$ cat config.mk
export PLATFORM = ihp-sg13g2
export DESIGN_NAME = serial_paralelo_rx_flat
export DESIGN_NICKNAME = d
export VERILOG_FILES = /design/src/rtl/phy_pkg.sv /design/src/rtl/serial_paralelo_rx_if.sv /design/src/rtl/serial_paralelo_rx_shift.sv /design/src/rtl/serial_paralelo_rx.sv /design/src/flat_wrapper.sv
export SDC_FILE = /design/constraint.sdc
export NUM_CORES = 1
export LEC_CHECK = 0
export BUFFER_PORTS_ARGS = -buffer_cell sg13g2_buf_2
export CORE_ASPECT_RATIO = 1.25
export CORE_MARGIN = 24
export CORE_UTILIZATION = 45
export DETAILED_ROUTE_END_ITERATION = 8
export PLACE_DENSITY = 0.67
export RECOVER_POWER = 25
export SYNTH_ARGS = -nofsm -noshare
export SYNTH_HDL_FRONTEND = slang
export SYNTH_HIERARCHICAL = 1
export SYNTH_SLANG_ARGS = --single-unit
$ cat constraint.sdc
create_clock -name clk_32f -period 1 [get_ports clk_32f]
set_input_delay 0.2 -clock clk_32f [delete_from_list [all_inputs] [get_ports clk_32f]]
set_output_delay 0.2 -clock clk_32f [all_outputs]
set_load 0.01 [all_outputs]
$ cat src/rtl/phy_pkg.sv
// Lane-level symbols and receiver state encoding.
// This package is shared by the transmitter, the receiver and the byte striping logic.
package phy_pkg;

  localparam logic [7:0] COM_SYM = 8'hBC;

  typedef enum logic [1:0] {
    SEARCH  = 2'd0,
    SYNC    = 2'd1,
    ALIGNED = 2'd2
  } rx_state_t;

  function automatic logic is_com(input logic [7:0] sym);
    return sym == COM_SYM;
  endfunction

endpackage

$ cat src/rtl/serial_paralelo_rx_if.sv
// Serial lane in, byte stream out. The master drives the lane; the slave is the receiver.
// There is no backpressure: data_in is accepted every clock.
interface serial_paralelo_rx_if;
  logic       data_in;
  logic [7:0] data_out;
  logic       valid_out;
  logic       active;

  modport master (output data_in, input data_out, valid_out, active);
  modport slave  (input data_in, output data_out, valid_out, active);
endinterface

$ cat src/rtl/serial_paralelo_rx_shift.sv
// MSB-first 8-bit shift register. sr_next is the byte that includes the bit sampled this edge.
// It has zero latency on sr_next, one cycle on internal state, and no backpressure.
module sp_shift_reg8 (
  input  logic       clk_32f,
  input  logic       reset,
  input  logic       data_in,
  output logic [7:0] sr_next
);

  logic [7:0] sr;

  assign sr_next = {sr[6:0], data_in};

  always_ff @(posedge clk_32f) begin
    if (reset) sr <= 8'h00;
    else       sr <= sr_next;
  end

endmodule

$ cat src/rtl/serial_paralelo_rx.sv
// Lane deserializer that locks byte alignment on COM_COUNT aligned COM symbols and emits payload bytes.
// A byte is registered on the edge that samples its LSB and is held for 8 cycles. There is no backpressure.
import phy_pkg::*;

module serial_paralelo_rx #(
  parameter int unsigned COM_COUNT = 4
) (
  input  logic                 clk_32f,
  input  logic                 reset,
  serial_paralelo_rx_if.slave  lane
);

  localparam logic [3:0] COM_TARGET = 4'(COM_COUNT);

  logic [7:0] sr_next;
  logic [2:0] bit_cnt;
  logic [3:0] com_cnt;
  rx_state_t  state;
  logic       com_now;
  logic       boundary;

  sp_shift_reg8 u_shift (
    .clk_32f (clk_32f),
    .reset   (reset),
    .data_in (lane.data_in),
    .sr_next (sr_next)
  );

  assign com_now  = is_com(sr_next);
  assign boundary = (bit_cnt == 3'd7);

  always_ff @(posedge clk_32f) begin
    if (reset) begin
      bit_cnt        <= 3'd0;
      com_cnt        <= 4'd0;
      state          <= SEARCH;
      lane.data_out  <= 8'h00;
      lane.valid_out <= 1'b0;
      lane.active    <= 1'b0;
    end else begin
      bit_cnt <= bit_cnt + 3'd1;
      case (state)
        SEARCH: begin
          // A COM found at any bit offset defines the byte phase.
          if (com_now) begin
            bit_cnt <= 3'd0;
            com_cnt <= 4'd1;
            if (COM_TARGET == 4'd1) begin
              state       <= ALIGNED;
              lane.active <= 1'b1;
            end else begin
              state <= SYNC;
            end
          end
        end
        SYNC: begin
          if (boundary) begin
            if (com_now) begin
              com_cnt <= com_cnt + 4'd1;
              if (com_cnt + 4'd1 == COM_TARGET) begin
                state       <= ALIGNED;
                lane.active <= 1'b1;
              end
            end else begin
              state   <= SEARCH;
              com_cnt <= 4'd0;
            end
          end
        end
        ALIGNED: begin
          if (boundary) begin
            if (com_now) begin
              lane.valid_out <= 1'b0;
            end else begin
              lane.data_out  <= sr_next;
              lane.valid_out <= 1'b1;
            end
          end
        end
        default: begin
          state          <= SEARCH;
          com_cnt        <= 4'd0;
          lane.valid_out <= 1'b0;
          lane.active    <= 1'b0;
        end
      endcase
    end
  end

endmodule
$ cat src/flat_wrapper.sv
// flat-port wrapper written by rule: the top's interface ports become plain ports
module serial_paralelo_rx_flat 
#(
  parameter int unsigned COM_COUNT = 4
)
  (clk_32f, reset, lane_data_in, lane_data_out, lane_valid_out, lane_active);
  serial_paralelo_rx_if lane_i ();
  input  logic clk_32f;
  input  logic reset;
  input wire logic [$bits(lane_i.data_in)-1:0] lane_data_in;
  output wire logic [$bits(lane_i.data_out)-1:0] lane_data_out;
  output wire logic [$bits(lane_i.valid_out)-1:0] lane_valid_out;
  output wire logic [$bits(lane_i.active)-1:0] lane_active;
  assign lane_i.data_in = lane_data_in;
  assign lane_data_out = lane_i.data_out;
  assign lane_valid_out = lane_i.valid_out;
  assign lane_active = lane_i.active;
  serial_paralelo_rx #(.COM_COUNT(COM_COUNT)) u_core (.clk_32f(clk_32f), .reset(reset), .lane(lane_i));
endmodule
* Yosys cells after proc, flatten, opt, wreduce, memory -nomap -nowiden
Cells that the tools add are included.
** Operators by class
- $add $sub $neg :: 2
- Multiply operators :: 0
- Divide/modulo/power cells :: 0
- Order comparisons :: 0
- Eq/ne operators :: 11
- Shifts and indexed selects :: 0
- Multiplexer cells :: 18
- Bitwise logic cells :: 4
- Reduce and logical (&&, ||, !) cells :: 8
** Operators by type and width (count)
- $mux 4 :: 3
- $pmux 4 s3 :: 1
- $ne 2x1->1 const B :: 5
- $eq 8x8->1 const B :: 1
- $mux 2 :: 4
- $reduce_and 4->1 :: 2
- $mux 3 :: 2
- $pmux 2 s3 :: 1
- $reduce_and 3->1 :: 2
- $mux 1 :: 5
- $add 4x1->4 const B :: 1
- $eq 4x3->1 const B :: 1
- $not 1->1 :: 4
- $pmux 1 s2 :: 2
- $reduce_or 2->1 :: 2
- $add 3x1->3 const B :: 1
- $eq 3x3->1 const B :: 1
- $ne 3x3->1 const B :: 1
- $eq 2x1->1 const B :: 1
- $eq 2x2->1 const B :: 1
- $logic_not 2->1 :: 1
- $reduce_and 2->1 :: 1
** Storage, ports and cells
- Register bits :: 26
- Bits in latches :: 0
- Memory bits (writable) :: 0
- ROM bits :: 0
- Memories kept :: 0

* Depth between registers and ports, before layout
Gate-level depths: netlist (run 1).
- Word-level depth :: 6
- Depth in mapped cells :: 6

* Modules after synthesis
Netlist (run 1), hierarchy kept.
** Modules (own cells, without submodules)
- serial_paralelo_rx :: times used 1, cells each 110, area each 1807.1 um2
- sp_shift_reg8 :: times used 1, cells each 16, area each 420.9 um2

* Worst setup path after synthesis (run 1)
Ideal clock, no wire load.
- Kind :: in2reg
- Start :: input port lane_data_in
- End :: register u_core.com_cnt[1]
- Setup time :: 0.122 ns
- Arrival :: 0.912 ns
- Path slack :: -0.033 ns
- Stages :: 6
- Path buffers :: 2
- Path through :: buf_1 -> or2_1 -> nor3_2 -> buf_8 -> nand4_1 -> nand3_1
** On the way
- Word-level cells in the longest chain between the ends :: 4
- Elaborated cells between the ends (all ways) :: 6
** Ends and longest elaborated chain
- start, declared :: line flat_wrapper.sv:10 : input wire logic [$bits(lane_i.data_in)-1:0] lane_data_in;
- $eq 8x8->1 * :: line phy_pkg.sv:14 : return sym == COM_SYM;
- $mux 4 :: line serial_paralelo_rx.sv:58 : if (com_now) begin
- $mux 4 :: line serial_paralelo_rx.sv:57 : if (boundary) begin
- $pmux 4 s3 :: line serial_paralelo_rx.sv:42 : case (state)
- end signal, assigned :: line serial_paralelo_rx.sv:59 : com_cnt <= com_cnt + 4'd1;
- end, declared :: line serial_paralelo_rx.sv:17 : logic [3:0] com_cnt;
Mark *: on every way between the ends. The rest lies on a longest branch, timed or not. The select of a mux whose other input is x is not followed.
A chain may end at the register's enable or synchronous reset.

* Worst setup path in the final report (run 1)
- Start :: register u_core.u_shift.sr[4]
- End :: register u_core.com_cnt[3]
** On the way
- Word-level cells in the longest chain between the ends :: 4
- Elaborated cells between the ends (all ways) :: 6
** Ends and longest elaborated chain
- start, declared :: line serial_paralelo_rx_shift.sv:10 : logic [7:0] sr;
- start signal, assigned :: line serial_paralelo_rx_shift.sv:16 : else sr <= sr_next;
- $eq 8x8->1 * :: line phy_pkg.sv:14
- $mux 4 :: line serial_paralelo_rx.sv:58
- $mux 4 :: line serial_paralelo_rx.sv:57
- $pmux 4 s3 :: line serial_paralelo_rx.sv:42
Marks and branches as above.

==> flow_metrics.tcl, run 1 <==
set metrics [dict create \
    power_leakage_nw 133.7 \
    syn-cell-area_um2 2228 \
    ys_warn_count 5 \
    netlist_instances 126 \
    worstSetupPathType "reg2reg" \
    cts_tree "built" \
    numCtsBuffers 5 \
    port_buffers 12 \
    fp.dieH_um 126.7 \
    critPathArrivalTime_ns 1.07 \
    nNetsFinal 184 \
    hold_buffers 0 \
    period_needed_ns 0.9948 \
    crit_fanout 8 \
    core_um2 4754 \
    critical_path.top_delay_family "simple AND/OR/NAND/NOR gates" \
    viasPerCell 5.630 \
    finalSetupTns_ns 0 \
    synth_ff_type "dfrbpq_1" \
    max-slew-margin-rel 0.9028 \
    powerDensity_nw_per_um2 690.8 \
    synth-seq-cells 26 \
    wl_metal3_mm 1.677 \
    clock_sinks 26 \
    wl_per_cell_um 19.77 \
    cp-start-kind "flip-flop" \
    cp.buffers_inverters 2 \
    tightest_slew_ns 0.2437 \
    die_x_um 110.9 \
    drive_above_1_share 0.1547 \
    finalCritPeriodShare 0.9948 \
    final_area_um2 2731 \
    placed_cells 173 \
    place_area_um2 2593 \
    place.gp.congestion 0.5026 \
    ant_nets 0 \
    tap_cells 0 \
    grt_max_degree 9 \
    wl_metal2_mm 1.878 \
    ios 13 \
    synth.avg_cell_area_um2 17.68 \
    rsz0062_at_grt "true" \
    crit_top_cell "nand4_1" \
    critPathMaxStageDelay_ns 0.19 \
    drv_slew 0 \
    hold_viol 0 \
    clk_latency_ns 0.19 \
    instances_no_fill 181 \
    start_util 0.4687 \
    clockBufferDepth 2 \
    vias 1019 \
    overflow 0 \
    metal4WireLength_um 22 \
    die_area_um2 14050 \
    cp_cell_sequence "nand4_1, buf_2, nor3_2, buf_8, nand4_1, nand3_1" \
    design_power_total_w 0.001886 \
    grt_pass1_vias 1033 \
    rows 20 \
    antenna_found_initial 0 \
    cts-root-buf "buf_4" \
    wirelength_mm 3.578 \
    synth_cell_types 28 \
    clock_skew_ns 0.005057 \
    grt_pass1_wl_mm 5.810 \
    end_kind "flip-flop" \
    ir_worst_vdd_uv 3342 \
    max_cap_viol_count 0 \
    drv_fanout 0 \
    htreeDepth 2 \
    hp-class "in2reg" \
    first_pass_iters 3 \
    antennaDiodeCount 0 \
    fmax_ghz 1.005 \
    dp_hpwl_mm 2.791 \
    seq_area_frac_synth 0.5717 \
    fin_util 0.5744 \
    status "complete, no violations" \
    cp_slowest_cell "dfrbpq_1" \
    route.detailed.drc 0 \
    synthToLayoutAreaGrowth_pct 22.56 \
    setup_viol 0 \
    clkTransAtPathRegs_ns 0.05 \
    drt_iter0_drc 50 \
    gr-usage-all-layers 0.03756 \
    required_ns 1.07 \
]
==> stage by stage <==
step                      hold WS [ns]  setup WS, ns
after floorplan                 0.2528      -0.01870
after global placement          0.2755      0.009001
after detailed placement        0.2812     -0.006684
after CTS                       0.1637       0.01533
after global routing            0.1568      -0.07617
final                           0.1708      0.005232
==> flip-flops by register name (all words and copies together), names as in the netlist <==
register	cells
u_core/com_cnt	4
u_core/state	2
u_core/lane.valid_out	1
u_core/lane.data_out	8
u_core/bit_cnt	3
u_core/lane.active	1
u_core/u_shift/sr	7
==> placed cells by master (no fill, tap or decap) <==
master / synthesis / final
dfrbpq_1: 26 / 26
tiehi: 2 / 26
buf_1: 5 / 15
buf_2: 1 / 13
nand3_1: 13 / 13
o21ai_1: 12 / 12
a21oi_1: 11 / 10
nand4_1: 9 / 9
nor2b_1: 10 / 9
nand2_1: 6 / 6
buf_4: 0 / 5
inv_1: 2 / 4
nor2_1: 4 / 4
nand2b_1: 3 / 3
or2_1: 3 / 3
nor3_2: 2 / 3
and2_1: 3 / 3
buf_8: 1 / 3
a22oi_1: 2 / 2
or3_2: 1 / 1
nor2_2: 1 / 1
or3_1: 1 / 1
and3_1: 1 / 1
nor4_1: 1 / 1
a21oi_2: 0 / 1
or4_1: 1 / 1
nor2b_2: 0 / 1
xnor2_1: 1 / 1
xor2_1: 1 / 1
nor3_1: 2 / 1
nand3b_1: 1 / 1
==> cell usage after synthesis, types with 2 or more instances <==
cell | number | share of area
dfrbpq_1 | 26 | 0.57
nand3_1 | 13 | 0.053
o21ai_1 | 12 | 0.049
a21oi_1 | 11 | 0.045
nor2b_1 | 10 | 0.041
nand4_1 | 9 | 0.044
nand2_1 | 6 | 0.020
buf_1 | 5 | 0.016
nor2_1 | 4 | 0.013
and2_1 | 3 | 0.012
nand2b_1 | 3 | 0.012
or2_1 | 3 | 0.012
a22oi_1 | 2 | 0.0097
inv_1 | 2 | 0.0049
nor3_1 | 2 | 0.0081
nor3_2 | 2 | 0.015
tiehi | 2 | 0.0065
==> timing repair <==
| action | CTS | global route |
|---|---|---|
| setup buffers | 1 | 0 |
| endpoints found under the setup margin | 10 | 18 |
| pin swaps | 1 | 18 |
| resized for setup | 0 | 7 |
==> kinds of logic (layout without fill, tap and decap cells) <==
logic type	Yosys count	count (layout)	synth area share
xor+xnor	2	2	0.01303
other cells	2	26	0.006515
flops	26	26	0.5717
compound gates	25	25	0.1034
simple gates	62	62	0.2696
buf+inv	9	40	0.03583
==> per-layer routing <==
| metal | track usage | vias to the layer above | share of wire |
|---|---|---|---|
| Metal5 | 0 | - | 0 |
| Metal4 | 0 | 0 | 0.0061 |
| Metal3 | 0.06361 | 8 | 0.47 |
| Metal2 | 0.08972 | 463 | 0.52 |
| Metal1 | - | 548 | - |
==> power by group <==
part,total (W),switching (W),internal [W]
Sequential,0.00142,0.00000440,0.00142
Clock,0.000404,0.000213,0.000191
Combinational,0.0000588,0.0000371,0.0000217
==> cell type report <==
type	count	area, um2
clock buffer	5	72.58
clock inverter	2	10.89
fill	278	2023
inverter	2	10.89
multi-input combinational	89	876.4
sequential	26	1274
tie	26	188.7
timing repair buffer	31	297.6
==> final timing paths <==
check / slack, ns / start / cells past startpoint / endpoint
max: 0.005 / u_core/u_shift/sr[4] / 6 / u_core/com_cnt[3]
min: 0.17 / reset / 2 / u_core/com_cnt[0]
max reg2reg: 0.005 / u_core/u_shift/sr[4] / 6 / u_core/com_cnt[3]
min reg2reg: 0.29 / u_core/lane.active / 2 / u_core/lane.active
Power figures use the tool's default switching activity.
==> run 2, diff against run 1 <==
- PLACE_DENSITY: 0.67 -> 0.64
- clock period: 1 -> 1.2 ns (I/O delays scaled with it)
==> run 2 against run 1 <==
  * First-iteration DRC count rose by 18%
  * Design area fell by 3.7%
  * Total power fell by 17%
  * Worst setup slack improved by 0.11 ns
  * Clock skew rose by 0.0019 ns
  * Non-clock buffer count fell by 6
  * Sequential cell count did not move
  * Clock-buffer cell count did not move
  * Worst hold slack improved by 0.038 ns
  * Routed wire length rose by 1.8%
  * Cell count fell by 3.3%
  * Critical endpoint is now u_core/lane.data_out[6]
==> flow_metrics.tcl, run 2 (synthesis gave the netlist of run 1 again) <==
set metrics [dict create \
    grt_max_degree 9 \
    whs_endpoint "u_core/u_shift/sr[0]" \
    r2r-end "u_core/lane.data_out[6]" \
    antenna_found_initial 0 \
    vias 997 \
    reg2reg_depth 6 \
    grt_pass1_wl_mm 5.925 \
    start_util 0.4687 \
    status "complete, no violations" \
    r2r_start "u_core/u_shift/sr[2]" \
    synthToLayoutAreaGrowth_pct 18.00 \
    nNetsFinal 178 \
    reg_top3 "u_core/lane.data_out: 8 flops, u_core/u_shift/sr: 7 flops, u_core/com_cnt: 4 flops" \
    place.gp.congestion 0.4956 \
    place_area_um2 2498 \
    worstSetupPathType "reg2reg" \
    core_um2 4754 \
    grt_pass1_vias 981 \
    power_leakage_nw 139.3 \
    design_power_total_w 0.001573 \
    setup_viol 0 \
    fin_util 0.5531 \
    cp.buffers_inverters 2 \
    powerDensity_nw_per_um2 598.2 \
    crit_fanout 8 \
    hp-class "in2reg" \
    cts_resized 0 \
    clkTransAtPathRegs_ns 0.05 \
    tap_cells 0 \
    r2r_setup_slack_ns 0.12 \
    drt_iter0_drc 59 \
    wl_metal2_mm 2.074 \
    drive_above_1_share 0.1314 \
    port_buffers 12 \
    numCtsBuffers 5 \
    dp_slack_ns 0.08183 \
    hold_viol 0 \
    finalCritPeriodShare 0.9026 \
    cp_slowest_cell "dfrbpq_1" \
    ios 13 \
    die_area_um2 14050 \
    fmax_ghz 0.9232 \
    min_from "lane_data_in" \
    metal4WireLength_um 27 \
    dp_hpwl_mm 2.757 \
    ant_nets 0 \
    critPathMaxStageDelay_ns 0.21 \
    tightest_slew_ns 0.2303 \
    cts-root-buf "buf_4" \
    cp_cell_sequence "nand4_1, buf_2, nor3_2, buf_2, o21ai_1, a21oi_1" \
    viasPerCell 5.697 \
    min_path_cells 2 \
    crit_top_cell "buf_2" \
    htreeDepth 2 \
    overflow 0 \
    clockBufferDepth 2 \
    finalSetupTns_ns 0 \
    max-slew-margin-rel 0.9081 \
    largest_register "u_core/lane.data_out" \
    wirelength_mm 3.642 \
    period_needed_ns 1.083 \
    required_ns 1.26 \
    clk_latency_ns 0.20 \
    first_pass_iters 4 \
    critPathArrivalTime_ns 1.15 \
    cp-start-kind "flip-flop" \
    route.detailed.drc 0 \
    rows 20 \
    critical_path.top_delay_family "simple AND/OR/NAND/NOR gates" \
    fp.dieH_um 126.7 \
    largest_reg_flops 8 \
    clock_skew_ns 0.006974 \
    ir_worst_vdd_uv 3659 \
    rsz0062_at_grt "false" \
    clock_sinks 26 \
    wl_metal3_mm 1.540 \
    final_area_um2 2629 \
    gr-usage-all-layers 0.03786 \
    end_kind "flip-flop" \
    wl_per_cell_um 20.81 \
    drv_fanout 0 \
    setup_slack_ns 0.1168 \
    final_cell_mix "26 x dfrbpq_1, 26 x tiehi, 13 x buf_2, 13 x nand3_1, 12 x o21ai_1" \
    antennaDiodeCount 0 \
    cts_tree "built" \
    drv_slew 0 \
    max_cap_viol_count 0 \
    die_x_um 110.9 \
]
run 2: what timing repair did:
action / in CTS / in global routing
setup buffers: 0 / 6
endpoints found under the setup margin: 0 / 12
hold buffers: 0 / 0
run 2: through the flow:
stage	std cells	hold slack [ns]
6_report	175	0.2090
5_1_grt	175	0.2046
4_1_cts	169	0.2065
3_5_place_dp	162	0.2812
3_3_place_gp	162	0.2796
2_1_floorplan	150	0.2617
run 2: final cells by class:
class | count | area, um2
fill | 275 | 2125
sequential | 26 | 1274
multi-input combinational | 89 | 860.0
timing repair buffer | 25 | 212.3
tie | 26 | 188.7
clock buffer | 5 | 72.58
clock inverter | 2 | 10.89
inverter | 2 | 10.89
run 2: per-layer routing:
layer / GRT usage / up-vias / part of all wire
Metal5: 0 / - / 0
Metal4: 0 / 0 / 0.0074
Metal3: 0.05514 / 12 / 0.42
Metal2: 0.1024 / 447 / 0.57
Metal1: - / 538 / -
run 2: where the power goes:
group | switching, W | total, W | internal, W
Sequential | 0.00000880 | 0.00119 | 0.00118
Clock | 0.000185 | 0.000344 | 0.000159
Combinational | 0.0000239 | 0.0000379 | 0.0000141
run 2: how the worst max path moves through the flow:
stage | startpoint | endpoint | slack [ns] | cells after the start
2_1_floorplan | lane_data_in | u_core/com_cnt[1] | 0.13 | 6
3_3_place_gp | lane_data_in | u_core/lane.data_out[3] | 0.15 | 6
3_5_place_dp | lane_data_in | u_core/lane.data_out[6] | 0.08 | 6
4_1_cts | u_core/u_shift/sr[4] | u_core/lane.data_out[6] | 0.08 | 5
5_1_grt | u_core/u_shift/sr[2] | u_core/lane.data_out[5] | 0.04 | 6
6_report | u_core/u_shift/sr[2] | u_core/lane.data_out[6] | 0.12 | 6
==> run 3, diff against run 2 <==
- GPL_TIMING_DRIVEN: not set -> 0
- SLEW_MARGIN: not set -> 20
- clock period: 1.2 -> 1.11 ns (I/O delays scaled with it)
==> run 3 against run 2 <==
  * Clock skew fell by 0.0035 ns
  * Design area is 6.8% higher
  * Routed wire length rose by 1.4%
  * Die area unchanged
  * Utilization rose by 3.7 points
  * Critical path type unchanged
  * Clock-buffer cell count did not move
  * Via count is 5.7% higher
  * Fmax is 1.0% higher
==> flow_metrics.tcl, run 3 (synthesis gave the netlist of run 1 again) <==
set metrics [dict create \
    status "complete, no violations" \
    first_pass_iters 4 \
    grt_pass1_vias 1069 \
    hold_viol 0 \
    multiInputGateArea_um2 878.2 \
    min_from "lane_data_in" \
    period_needed_ns 1.072 \
    critical_path.top_delay_family "simple AND/OR/NAND/NOR gates" \
    die_area_um2 14050 \
    busiest_layer "Metal2" \
    start_util 0.4687 \
    grtUsagemetal2 0.09935 \
    critPathMaxStageDelay_ns 0.19 \
    cts_tree "built" \
    nNetsFinal 186 \
    fp.dieH_um 126.7 \
    drt_iter0_drc 37 \
    clkTransAtPathRegs_ns 0.04 \
    die_x_um 110.9 \
    clock_sinks 26 \
    setup_slack_ns 0.03797 \
    max-slew-margin-rel 0.9082 \
    fmax_ghz 0.9328 \
    drv_fanout 0 \
    antennaDiodeCount 0 \
    core_um2 4754 \
    cp-start-kind "flip-flop" \
    clock_skew_ns 0.003461 \
    largest_register "u_core/lane.data_out" \
    r2r_start "u_core/u_shift/sr[2]" \
    design_power_total_w 0.001693 \
    fillers 278 \
    drv_slew 0 \
    tightest_slew_ns 0.2302 \
    numCtsBuffers 5 \
    wirelength_mm 3.693 \
    crit_fanout 8 \
    wl_per_cell_um 20.18 \
    reg2reg_depth 7 \
    synthToLayoutAreaGrowth_pct 25.98 \
    hold_buffers 0 \
    final_cell_mix "26 x tiehi, 24 x dfrbpq_1, 16 x buf_2" \
    finalSetupTns_ns 0 \
    ir_worst_vdd_uv 4511 \
    cp-startpoint "u_core/u_shift/sr[2]" \
    finalCritPeriodShare 0.9658 \
    clockBufferDepth 2 \
    worst-path-stages 7 \
    cts-root-buf "buf_4" \
    power_leakage_nw 130.6 \
    vias 1054 \
    worstSetupPathType "reg2reg" \
    holdWs_ns 0.1858 \
    viasPerCell 5.760 \
    htreeDepth 2 \
    required_ns 1.17 \
    ant_nets 0 \
    gr-usage-all-layers 0.04000 \
    seq_area_um2 1277 \
    setup_viol 0 \
    grt_pass1_wl_mm 6.220 \
    grt_max_degree 9 \
    dp_slack_ns -0.3343 \
    reg_top3 "u_core/lane.data_out: 8 flops, u_core/u_shift/sr: 7 flops, u_core/com_cnt: 4 flops" \
    port_buffers 12 \
    tap_cells 0 \
    rsz0062_at_grt "true" \
    rows 20 \
    cp.buffers_inverters 3 \
    max_cap_viol_count 0 \
    overflow 0 \
    dp_hpwl_mm 2.707 \
    drive_above_1_share 0.1913 \
    grtUsagemetal4 0 \
    layout_commonest_cell "tiehi" \
    cp_cell_sequence "nand4_1, nor3_2, buf_8, buf_16, buf_16, a22oi_1, nor3_2" \
    antenna_found_initial 0 \
    min_path_cells 2 \
    cp_slowest_cell "dfrbpq_2" \
    hp-class "in2reg" \
    route.detailed.drc 0 \
    critPathArrivalTime_ns 1.13 \
    ios 13 \
    metal3_usage 0.06489 \
    largest_reg_flops 8 \
    clk_latency_ns 0.19 \
    end_kind "flip-flop" \
    fin_util 0.5905 \
    place.gp.congestion 0.4990 \
    powerDensity_nw_per_um2 603.2 \
]
-- run 3: cell types whose count changed in the layout (fill, tap and decap cells not counted), sizes merged --
cell and change:
buf +8
-- run 3: area by class of cell --
type,instances,area share
sequential,26,0.4551
multi-input combinational,89,0.3129
timing repair buffer,27,0.1015
tie,26,0.06723
buffer,6,0.02973
clock buffer,5,0.02586
clock inverter,2,0.003878
inverter,2,0.003878
-- run 3: repair_timing --
item	CTS	global route
endpoints found under the hold margin	0	0
setup buffers	8	3
setup endpoints to repair	15	17
pin swaps	5	8
gates resized for setup	8	9
-- run 3: power by group --
group	total (W)	internal, W	switching (W)
logic	0.0000440	0.0000171	0.0000268
registers	0.00129	0.00128	0.00000923
clock network	0.000361	0.000172	0.000189
total	0.00169	0.00147	0.000225
-- run 3: final timing paths --
| check | slack [ns] | end |
|---|---|---|
| setup reg to reg | 0.04 | u_core/state[0] |
| setup / recovery | 0.04 | u_core/state[0] |
| hold reg to reg | 0.29 | u_core/u_shift/sr[6] |
| hold / removal | 0.19 | u_core/u_shift/sr[0] |
-- run 3: metrics by stage --
step | instances | instance area [um2]
after floorplan | 150 | 2402
after global placement | 162 | 2511
after detailed placement | 169 | 2562
after CTS | 182 | 2723
after global routing | 183 | 2807
final | 183 | 2807
-- run 3: routing by layer --
layer | routed length [um] | vias to the layer above
Metal2 | 1899 | 466
Metal1 | - | 561
Metal4 | 164 | 2
Metal5 | 10 | -
Metal3 | 1619 | 25
